<file path="src/rtl/if_fetch.sv">
// Instruction fetch front end: sequential PC issue to a 1-cycle memory, 2-entry
// instruction queue with bypass of the returning word, and redirect flush.
module if_fetch #(
  parameter logic [31:0] RESET_PC = 32'h0000_3000
) (
  input  logic        clk,
  input  logic        rst,
  output logic        im_rd,
  output logic [11:2] im_addr,
  input  logic [31:0] im_dout,
  input  logic        redirect,
  input  logic [31:0] redirect_pc,
  output logic        inst_valid,
  input  logic        inst_ready,
  output logic [31:0] inst,
  output logic [31:0] inst_pc
);

  localparam int unsigned DEPTH = 2;
  localparam int unsigned CNT_W = 2;
  localparam int unsigned OCC_W = 3;

  typedef enum logic {BOOT, RUN} state_t;

  state_t             state_q, state_d;
  logic [31:0]        pc_q;
  logic               inflight_q;
  logic [31:0]        inflight_pc_q;
  logic [31:0]        fifo_inst_q [DEPTH];
  logic [31:0]        fifo_pc_q   [DEPTH];
  logic               rd_ptr_q, wr_ptr_q;
  logic [CNT_W-1:0]   count_q;

  logic               fifo_empty;
  logic               resp_show;
  logic               pop;
  logic               fifo_pop;
  logic               push;
  logic [OCC_W-1:0]   occ;
  logic [31:0]        target_pc;

  assign im_addr   = pc_q[11:2];
  assign target_pc = redirect_pc & 32'hFFFF_FFFC;

  // Next state plus the combinational handshake: queue head, issue and push decisions.
  always_comb begin
    state_d    = state_q;
    fifo_empty = (count_q == CNT_W'(0));
    resp_show  = 1'b0;
    inst_valid = 1'b0;
    inst       = 32'h0;
    inst_pc    = 32'h0;
    pop        = 1'b0;
    fifo_pop   = 1'b0;
    push       = 1'b0;
    im_rd      = 1'b0;
    occ        = OCC_W'(count_q) + OCC_W'(inflight_q);

    case (state_q)
      BOOT:    state_d = RUN;
      default: state_d = RUN;
    endcase

    // A word arriving in a redirect cycle belongs to the old path and is never shown.
    resp_show  = inflight_q && !redirect;
    inst_valid = !rst && (!fifo_empty || resp_show);
    if (inst_valid) begin
      inst    = fifo_empty ? im_dout       : fifo_inst_q[rd_ptr_q];
      inst_pc = fifo_empty ? inflight_pc_q : fifo_pc_q[rd_ptr_q];
    end

    pop      = inst_valid && inst_ready;
    fifo_pop = pop && !fifo_empty;
    push     = !rst && !redirect && inflight_q && !(pop && fifo_empty);
    im_rd    = !rst && (state_q == RUN) && !redirect &&
               (occ < (OCC_W'(2) + OCC_W'(pop)));
  end

  // Control state: FSM, PC, in-flight tag and queue pointers.
  always_ff @(posedge clk) begin
    if (rst) begin
      state_q       <= BOOT;
      pc_q          <= RESET_PC;
      inflight_q    <= 1'b0;
      inflight_pc_q <= 32'h0;
      count_q       <= '0;
      rd_ptr_q      <= 1'b0;
      wr_ptr_q      <= 1'b0;
    end else begin
      state_q    <= state_d;
      inflight_q <= im_rd;
      if (im_rd) inflight_pc_q <= pc_q;
      if (redirect) begin
        pc_q     <= target_pc;
        count_q  <= '0;
        rd_ptr_q <= 1'b0;
        wr_ptr_q <= 1'b0;
      end else begin
        if (im_rd)    pc_q     <= pc_q + 32'd4;
        if (push)     wr_ptr_q <= !wr_ptr_q;
        if (fifo_pop) rd_ptr_q <= !rd_ptr_q;
        count_q <= count_q + CNT_W'(push) - CNT_W'(fifo_pop);
      end
    end
  end

  // Queue storage; contents are only observed while the count says they are live.
  always_ff @(posedge clk) begin
    if (push) begin
      fifo_inst_q[wr_ptr_q] <= im_dout;
      fifo_pc_q[wr_ptr_q]   <= inflight_pc_q;
    end
  end

endmodule
</file>
<file path="config.mk">
export PLATFORM = asap7
export DESIGN_NAME = if_fetch
export DESIGN_NICKNAME = d
export VERILOG_FILES = /design/src/rtl/if_fetch.sv
export SDC_FILE = /design/constraint.sdc
export NUM_CORES = 1
export LEC_CHECK = 0
export BUFFER_PORTS_ARGS = -buffer_cell BUFx2_ASAP7_75t_R
export CORE_ASPECT_RATIO = 2
export CORE_MARGIN = 1
export CORE_UTILIZATION = 40
export CORNER = TC
export DETAILED_ROUTE_END_ITERATION = 12
export MAX_ROUTING_LAYER = M5
export PLACE_DENSITY = 0.64
export SETUP_SLACK_MARGIN = 50.0
export SLEW_MARGIN = 40
export SYNTH_ARGS = -nofsm -noshare
export SYNTH_HDL_FRONTEND = slang
export SYNTH_SLANG_ARGS = --single-unit
</file>
<file path="constraint.sdc">
# times in ps, capacitances in fF
create_clock -name clk -period 320 [get_ports clk]
set_input_delay 32 -clock clk [delete_from_list [all_inputs] [get_ports clk]]
set_output_delay 32 -clock clk [all_outputs]
set_load 2 [all_outputs]
</file>
==> flow_metrics.py, run 1 <==
metrics = {
    "worst_hold_path": {
        "min_path_type": "in -> reg",
    },
    "place": {
        "portBuffers": 139,
        "post-dp-hpwl_mm": 2.04,
        "gp_congestion": 0.588,
        "place_area_um2": 155,
        "dp_slack_ps": -2.25,
    },
    "timing": {
        "layout_min_cycle_time_ps": 366,
        "skew_ps": 7.61,
        "hold_violations": 0,
        "drv_slew": 0,
        "worst_pin_slew_ps": 126,
        "clock.fmax_ghz": 2.73,
        "grt_setup_unrepaired": "yes",
        "final-setup-viol-count": 105,
        "layout_setup_ws_ps": -46.5,
        "slew_headroom": 0.605,
        "fin_crit_sh": 1.15,
    },
    "worst_setup_path": {
        "cp_max_fo": 44,
        "worstPathArrival_ps": 334,
        "end_kind": "output port",
        "start_kind": "flop",
        "crit_path_max_incr_delay_ps": 76,
        "crit_slowest_cell": "DFFHQNx3",
        "crit_family": "compound AO/OA/AOI/OAI gates",
        "path_cells": "BUFx10, OA211x2, AO21x1, AND2x4, BUFx6f",
        "path_buf_inv": 2,
        "reg2reg_slack_ps": -20,
        "cp.required_ps": 288,
        "worstSetupPathType": "reg -> out",
    },
    "grt": {
        "gr-total-overflow": 0,
        "grt_pass1_vias": 10738,
        "grt_start_max_net_pins": 55,
        "grt.total_usage": 0.134,
        "grt_pass1_wl_mm": 5.67,
    },
    "finish": {
        "final_common_cell": "DFFHQNx1",
        "utilization": 0.578,
        "n_antenna_cell": 0,
        "final_cell_mix": "DFFHQNx1 (189), BUFx2 (187), AO21x1 (126), INVx1 (103), NAND2x1 (100)",
        "drive_gt1_frac": 0.540,
        "areaGrowthSynthToFinish_pct": 43.5,
        "nets": 1541,
        "final_cell_area_um2": 203,
    },
    "floorplanning": {
        "initial_core_util": 0.403,
        "dieHeight_um": 28.6,
        "ios": 144,
        "die_area_um2": 436,
        "die_x_um": 15.3,
        "core-area_um2": 350,
        "std_cell_rows": 98,
    },
    "drt": {
        "wl_mm": 3.78,
        "avgViaCountPerCell": 6.88,
        "drtAntennaViolNets": 0,
        "drc_errors": 0,
        "drt_iter0_drc": 204,
        "vias": 11575,
        "drtPass1Iterations": 4,
        "routedWlPerCell_um": 2.24,
    },
    "outcome": {
        "outcome": "finished with violations",
        "violations": "setup timing",
    },
    "power_and_ir_drop": {
        "power.internal_mw": 1.54,
        "switching_share": 0.250,
        "pwr-share-seq": 0.440,
        "switchingPower_mw": 0.513,
        "combinationalPowerShare": 0.157,
        "peakVddDrop_mv": 4.40,
        "p_clk_frac": 0.403,
        "leakagePower_nw": 252,
        "p_per_area_nw_per_um2": 10100,
    },
    "synthesis": {
        "yosysWarnings": 1,
        "async_reset_ff_frac": 0,
        "synth.distinct_cells": 28,
        "syn-mean-instance-area_um2": 0.123,
        "netlist_instances": 1151,
        "syn_area_um2": 141,
        "synth_seq_cells": 191,
        "dominantRegCellSynth": "DFFHQNx1",
        "ys_seq_area_frac": 0.395,
    },
    "job": {
        "drv_cap": 0,
    },
    "clocking": {
        "path_clk_slew_ps": 14,
        "numClockSinks": 191,
        "cts_max_path_buffers": 2,
        "cts-root-buf": "BUFx8",
        "clk_latency_ps": 81,
        "tritoncts": "done",
        "cts_max_level": 4,
        "cts_inserted_buffers": 17,
    },
}
cell usage after synthesis (7+ instances only):
cell type | number | area share
DFFHQNx1 | 191 | 0.39
NAND2x1 | 131 | 0.081
AO21x1 | 128 | 0.079
AND2x2 | 119 | 0.074
INVx1 | 105 | 0.033
BUFx2 | 100 | 0.052
OA211x2 | 92 | 0.076
OA21x2 | 74 | 0.054
NOR2x1 | 73 | 0.045
AOI21x1 | 39 | 0.032
AO32x1 | 18 | 0.015
OR3x1 | 13 | 0.0081
OR4x1 | 12 | 0.0087
OAI21x1 | 11 | 0.0091
AO22x1 | 9 | 0.0084
OR2x2 | 7 | 0.0043
cells by family after synthesis:
family / synth area share
compound gates: 0.277
xor+xnor: 0.00909
buf+inv: 0.0908
flops: 0.395
other cells: 0.000310
simple gates: 0.228
final timing paths:
path	depth (start not counted)	to	start
max reg2reg	12	inflight_pc_q[24]	count_q[0]
max	5	inst[15]	flop
min	4	pc_q[2]	redirect_pc[2]
min reg2reg	1	fifo_pc_q[0][29]	fifo_pc_q[0][29]
worst register-to-register path, stage by stage (launching register included):
cell and delay [ps]:
DFFHQNx1 66, BUFx3 29, AND2x4 22, AO221x1 41
NAND2x2 18, INVx3 12, BUFx6f 18, BUFx6f 16
BUFx12f 20, BUFx12f 24, BUFx12f 21, NAND2x2 10
OA211x2 28
power by group through the flow:
| stage | clock network, mW | registers [mW] | logic, mW |
|---|---|---|---|
| 6_report | 0.827 | 0.905 | 0.323 |
| 5_1_grt | 0.853 | 0.909 | 0.338 |
| 4_1_cts | 0.833 | 0.903 | 0.307 |
| 3_5_place_dp | 0 | 0.917 | 0.255 |
| 3_3_place_gp | 0 | 0.915 | 0.250 |
| 2_1_floorplan | 0 | 0.913 | 0.212 |
state kept, by name, summed over array words and instances (netlist names), named ones only:
signal         count
count_q            2
fifo_inst_q       64
fifo_pc_q         60
inflight_pc_q     30
inflight_q         1
pc_q              30
rd_ptr_q           1
state_q            1
wr_ptr_q           1
per-layer routing:
| metal | global-route usage | wire, um | vias to the layer above |
|---|---|---|---|
| M2 | 0.233 | 1430 | 6414 |
| M1 | - | - | 4461 |
| M6 | - | 0 | 0 |
| M3 | 0.220 | 1960 | 639 |
| M4 | 0.0244 | 318 | 61 |
| M5 | 0.0190 | 63 | 0 |
| M7 | - | 0 | - |
repair_timing:
action	CTS	global route
gates cloned	44	7
pin swaps	34	27
resized for setup	266	149
endpoints found under the setup margin	232	250
setup buffers	51	15
hold buffers	94	0
endpoints found under the hold margin	91	0
stage by stage:
stage / hold WS (ps) / power, mW / instances / TNS (ps)
after detailed placement: 55.0 / 1.17 / 1439 / -6.96
final: 4.95 / 2.05 / 1682 / -2314
after CTS: 0.359 / 2.04 / 1660 / -1871
after global placement: 54.4 / 1.16 / 1439 / -2.85
after global routing: 1.78 / 2.10 / 1682 / -3097
after floorplan: 40.2 / 1.12 / 1152 / -45.3
final cells by class:
class,instances,area (um^2)
well taps,196,5.72
tie cells,2,0.0875
inverters,105,4.64
repair buffers,409,48.9
multi-input cells,747,78.7
flip-flops and latches,191,55.7
clock inverters,8,1.30
clock buffers,24,7.44
fillers,1637,148
No activity file was read; power rests on OpenSTA's default activity.
==> run 2, diff against run 1 <==
ABC_AREA = 1   (was default)
SKIP_LAST_GASP = 1   (was default)
==> run 2 against run 1 <==
Against the previous run: the flow still finishes with violations (setup timing); flip-flop and latch count unchanged; combinational power about the same; fmax grew 3.2%; worst hold slack worse by 1.1 ps; critical path type unchanged; largest power group unchanged; highest routed layer unchanged.
==> flow_metrics.py, run 2 <==
metrics = {
    "worst_setup_path": {
        "path_buf_inv": 2,
        "worstPathArrival_ps": 323,
        "reg2reg_slack_ps": -12,
        "worstSetupPathType": "reg -> out",
        "r2r-start": "count_q[1]",
        "crit_family": "flip-flops",
        "end_kind": "output port",
        "start_kind": "flop",
        "crit_path_max_incr_delay_ps": 80,
        "crit_slowest_cell": "DFFHQNx3",
        "reg2reg_to": "pc_q[2]",
        "path_cells": "BUFx12f, NOR2x1, AO221x1, OA211x2, BUFx2",
        "cp_max_fo": 40,
        "reg2regPathDepth": 13,
        "cp.required_ps": 288,
    },
    "finish": {
        "n_antenna_cell": 0,
        "reg.largest.list": "fifo_inst_q x64, fifo_pc_q x60",
        "largest-register": "fifo_inst_q",
        "nets": 1571,
        "final_common_cell": "BUFx2",
        "final_cell_mix": "BUFx2 (219), DFFHQNx1 (188), AO21x1 (129), NOR2x1 (121), INVx1 (103)",
        "fill_cells": 1808,
        "multi_input_area_um2": 85.0,
        "drive_gt1_frac": 0.438,
        "final_cell_area_um2": 205,
        "largest_register_ffs": 64,
        "final-seq-area_um2": 55.8,
        "areaGrowthSynthToFinish_pct": 38.1,
    },
    "synthesis": {
        "synth.distinct_cells": 29,
        "syn-mean-instance-area_um2": 0.124,
        "synth_most_common_cell": "DFFHQNx1",
        "ys_seq_area_frac": 0.376,
        "async_reset_ff_frac": 0,
        "ys_top_cells_by_count": "DFFHQNx1 (191), NOR2x1 (186), AO21x1 (130)",
        "synth_area_leader_cell": "DFFHQNx1",
        "netlist_instances": 1196,
        "synth_area_leaders": "DFFHQNx1 (38%), NOR2x1 (11%), AO21x1 (7.7%), NAND2x1 (7.0%), AOI21x1 (6.1%)",
        "synth_top_area_frac": 0.376,
        "yosysWarnings": 1,
        "syn_area_um2": 148,
        "dominantRegCellSynth": "DFFHQNx1",
        "synth_seq_cells": 191,
    },
    "job": {
        "drv_cap": 0,
    },
    "grt": {
        "gr-total-overflow": 0,
        "grt_pass1_wl_mm": 5.37,
        "grt_start_max_net_pins": 58,
        "grt.total_usage": 0.120,
        "grt_pass1_vias": 10655,
    },
    "place": {
        "dp_slack_ps": 22.5,
        "post-dp-hpwl_mm": 2.21,
        "portBuffers": 139,
        "gp_congestion": 0.590,
        "place_area_um2": 162,
    },
    "timing": {
        "hold_violations": 0,
        "setup_tns_ps": -1811,
        "layout_setup_ws_ps": -35.1,
        "layout_min_cycle_time_ps": 355,
        "worst_pin_slew_ps": 119,
        "fin_crit_sh": 1.11,
        "skew_ps": 10.6,
        "clock.fmax_ghz": 2.82,
        "final-setup-viol-count": 97,
        "drv_slew": 0,
        "grt_setup_unrepaired": "yes",
        "slew_headroom": 0.628,
    },
    "power_and_ir_drop": {
        "peakVddDrop_mv": 4.36,
        "p_per_area_nw_per_um2": 9810,
        "leakagePower_nw": 232,
        "power_mw": 2.01,
    },
    "worst_hold_path": {
        "hold_path_depth": 5,
        "hold_path_end": "pc_q[15]",
        "min_path_type": "in -> reg",
        "min_from": "redirect_pc[15]",
    },
    "floorplanning": {
        "core-area_um2": 366,
        "initial_core_util": 0.405,
        "dieHeight_um": 29.2,
        "ios": 144,
        "std_cell_rows": 100,
        "die_x_um": 15.6,
        "die_area_um2": 456,
    },
    "clocking": {
        "numClockSinks": 191,
        "path_clk_slew_ps": 16,
        "cts_inserted_buffers": 17,
        "tritoncts": "done",
        "cts-root-buf": "BUFx8",
        "cts_max_level": 4,
        "clk_latency_ps": 84,
        "cts_max_path_buffers": 2,
    },
    "drt": {
        "vias": 11566,
        "drtAntennaViolNets": 0,
        "drc_errors": 0,
        "drtPass1Iterations": 4,
        "avgViaCountPerCell": 6.74,
        "drt_iter0_drc": 242,
        "wl_mm": 3.96,
        "routedWlPerCell_um": 2.31,
    },
    "outcome": {
        "outcome": "finished with violations",
        "violations": "setup timing",
    },
}
-- run 2: cell count changes after synthesis, moves of 9 or more --
cell	previous run	this run
NAND3x1	0	10
AOI21x1	39	78
NOR2x1	73	186
AO32x1	18	0
OAI21x1	11	48
AND2x2	119	20
NAND2x1	131	118
OR4x1	12	0
OA211x2	92	62
AO221x1	1	32
OR3x1	13	33
AO22x1	9	0
OA21x2	74	43
-- run 2: metrics by stage --
step / cells / hold slack, ps / utilization
after floorplan: 1197 / 39.0 / -
after global placement: 1476 / 52.9 / 0.442
after detailed placement: 1476 / 53.4 / 0.442
after CTS: 1646 / 0.00105 / 0.508
after global routing: 1716 / 0.584 / 0.559
final: 1716 / 3.87 / 0.559
-- run 2: cell families after synthesis --
| kind of cell | share of synthesized area |
|---|---|
| AO/OA/AOI/OAI | 0.295 |
| XOR/XNOR | 0.0119 |
| flip-flops | 0.376 |
| buffers and inverters | 0.0855 |
| other | 0.000295 |
| AND/OR/NAND/NOR | 0.231 |
-- run 2: final cells by class --
type | instances | area share
Sequential cell | 191 | 0.272
Tap cell | 200 | 0.0285
Clock inverter | 8 | 0.00755
Tie cell | 2 | 0.000427
Multi-Input combinational cell | 790 | 0.416
Inverter | 108 | 0.0242
Clock buffer | 24 | 0.0336
Timing Repair Buffer | 391 | 0.217
Timing Repair inverter | 2 | 0.000997
-- run 2: tightest hold or removal path, cell delays in order --
cell and delay, ps:
BUFx2 15, BUFx2 17, BUFx2 18, OAI21x1 12, AOI21x1 8
-- run 2: repair_timing --
item | in CTS | in global routing
endpoints found under the setup margin | 181 | 230
gates cloned | 13 | 31
setup buffers | 17 | 34
pin swaps | 8 | 43
resized for setup | 111 | 208
hold buffers | 108 | 3
hold endpoints to repair | 99 | 3
-- run 2: per-layer routing --
metal	track usage	vias up	wire, um
M3	0.216	543	2280
M5	0.0243	0	138
M1	-	4583	-
M6	-	0	0
M4	0.0201	86	234
M7	-	-	0
M2	0.180	6354	1300
-- run 2: how the worst max path moves through the flow --
stage               depth (start not counted)        to  slack (ps)        from
global route                                6  inst[26]         -44        flop
finish                                      5  inst[23]         -35        flop
floorplan                                   9  pc_q[14]          36  count_q[1]
CTS                                         4  inst[24]         -31        flop
detailed placement                          9  pc_q[29]          22         rst
global placement                            9  pc_q[25]          25         rst
-- run 2: report_power, final --
part	leakage, nW	internal, mW	switching (mW)	total, mW
registers	42.6	0.831	0.0598	0.890
clock network	12.0	0.473	0.318	0.791
logic	177	0.189	0.137	0.326
total	232	1.49	0.515	2.01
==> run 3, diff against run 2 <==
ABC_CLOCK_PERIOD_IN_PS = 320   (was default)
CTS_BUF_LIST = BUFx8_ASAP7_75t_R   (was default)
==> run 3 against run 2 <==
Against the previous run: the flow still finishes with violations (setup timing); utilization fell by 4.9 points; final cell count decreased by 4.3%; die area did not move; sequential share of layout area up 2.6 points; largest power group unchanged; highest routed layer unchanged.
==> flow_metrics.py, run 3 (synthesis results as in run 2) <==
metrics = {
    "power_and_ir_drop": {
        "peakVddDrop_mv": 3.19,
        "p_per_area_nw_per_um2": 8940,
        "power_mw": 1.67,
        "leakagePower_nw": 193,
    },
    "finish": {
        "nets": 1497,
        "n_antenna_cell": 0,
        "drive_gt1_frac": 0.368,
        "fill_cells": 1871,
        "final_cell_mix": "DFFHQNx1 (188), BUFx2 (188), NOR2x1 (170), AO21x1 (129), NAND2x1 (106)",
        "reg.largest.list": "fifo_inst_q x64, fifo_pc_q x60",
        "largest_register_ffs": 64,
        "largest-register": "fifo_inst_q",
        "areaGrowthSynthToFinish_pct": 26.0,
    },
    "drt": {
        "drtPass1Iterations": 6,
        "drtAntennaViolNets": 0,
        "routedWlPerCell_um": 2.17,
        "drc_errors": 0,
        "wl_mm": 3.57,
        "drt_iter0_drc": 266,
        "vias": 10985,
        "avgViaCountPerCell": 6.69,
    },
    "worst_setup_path": {
        "start_kind": "flop",
        "end_kind": "output port",
        "worstPathArrival_ps": 307,
        "path_buf_inv": 3,
        "reg2reg_slack_ps": 9,
        "cp.required_ps": 288,
        "crit_path_max_incr_delay_ps": 82,
        "path_cells": "BUFx6f, BUFx16f, NOR2x2, AO221x1, OA211x2, BUFx6f",
        "cpMostUsedCell": "BUFx6f",
        "crit_slowest_cell": "DFFHQNx3",
        "crit_family": "flip-flops",
        "cp_max_fo": 8,
        "worstSetupPathType": "reg -> out",
    },
    "grt": {
        "grt.total_usage": 0.118,
        "grt_pass1_wl_mm": 5.31,
        "grt_start_max_net_pins": 58,
        "grt_pass1_vias": 10466,
        "gr-total-overflow": 0,
    },
    "timing": {
        "fin_crit_sh": 1.06,
        "clock.fmax_ghz": 2.95,
        "layout_setup_ws_ps": -19.2,
        "skew_ps": 5.89,
        "hold_violations": 0,
        "slew_headroom": 0.632,
        "worst_pin_slew_ps": 118,
        "grt_setup_unrepaired": "yes",
        "drv_slew": 0,
        "layout_min_cycle_time_ps": 339,
        "final-setup-viol-count": 62,
    },
    "floorplanning": {
        "std_cell_rows": 100,
        "core-area_um2": 366,
        "die_x_um": 15.6,
        "die_area_um2": 456,
        "ios": 144,
        "dieHeight_um": 29.2,
        "initial_core_util": 0.405,
    },
    "job": {
        "drv_cap": 0,
    },
    "clocking": {
        "cts_max_path_buffers": 2,
        "clk_latency_ps": 68,
        "cts_max_level": 4,
        "path_clk_slew_ps": 20,
        "cts_inserted_buffers": 17,
        "cts-root-buf": "BUFx8",
        "numClockSinks": 191,
        "tritoncts": "done",
    },
    "place": {
        "gp_congestion": 0.590,
        "dp_slack_ps": 22.5,
        "post-dp-hpwl_mm": 2.21,
        "portBuffers": 139,
    },
    "outcome": {
        "violations": "setup timing",
        "outcome": "finished with violations",
    },
    "worst_hold_path": {
        "min_path_type": "in -> reg",
    },
}
[run 3: per-stage QoR]
step / TNS, ps / area [um^2] / utilization / hold slack, ps / cells
4_1_cts: -762 / 179 / 0.490 / 0.188 / 1607
3_5_place_dp: 0 / 162 / 0.442 / 53.4 / 1476
5_1_grt: -1466 / 187 / 0.510 / 0.0101 / 1642
6_report: -775 / 187 / 0.510 / 5.66 / 1642
3_3_place_gp: 0 / 162 / 0.442 / 52.9 / 1476
2_1_floorplan: 0 / 149 / - / 39.0 / 1197
[run 3: worst reg2reg max path, stage delays in order (launching register included)]
cell and delay [ps]:
DFFHQNx1 67, AOI21x1 16, INVx1 14, BUFx3 19
BUFx6f 15, AOI21x1 12, OAI21x1 20, BUFx3 24
BUFx12f 21, NAND2x2 21, BUFx6f 27, INVx8 13
AOI21x1 15, AOI21x1 12
[run 3: metal layers]
layer / wire (um) / GRT usage / vias to the layer above
M1: - / - / 4436
M2: 1260 / 0.180 / 6001
M3: 2020 / 0.211 / 482
M4: 204 / 0.0195 / 66
M5: 90 / 0.0256 / 0
M6: 0 / - / 0
M7: 0 / - / -
[run 3: timing repair]
| item | CTS | global route |
|---|---|---|
| hold buffers | 69 | 4 |
| endpoints found under the setup margin | 174 | 247 |
| resized for setup | 110 | 74 |
| setup buffers | 18 | 19 |
| endpoints found under the hold margin | 94 | 4 |
| pin swaps | 9 | 11 |
| cloned | 12 | 10 |
[run 3: cell type report]
| class | instances | area, um^2 | area share |
|---|---|---|---|
| inverter | 108 | 4.94 | 0.0265 |
| timing repair inverter | 1 | 0.102 | 0.000547 |
| tap | 200 | 5.83 | 0.0313 |
| clock inverter | 14 | 1.92 | 0.0103 |
| tie | 2 | 0.0875 | 0.000469 |
| clock buffer | 18 | 3.15 | 0.0169 |
| multi-input combinational | 791 | 81.5 | 0.437 |
| timing repair buffer | 317 | 33.3 | 0.178 |
| sequential | 191 | 55.8 | 0.299 |
[run 3: final timing paths]
kind | startpoint | endpoint | cells after the start
setup reg to reg | count_q[0] | pc_q[25] | 13
hold / removal | im_dout[20] | fifo_inst_q[1][20] | 3
hold reg to reg | fifo_pc_q[1][11] | fifo_pc_q[1][11] | 1
setup / recovery | flop | inst[0] | 6
[run 3: where the power goes]
group          internal (mW)  switching, mW
Clock                  0.214          0.277
Combinational          0.170          0.133
Sequential             0.824         0.0494
Total                   1.21          0.460
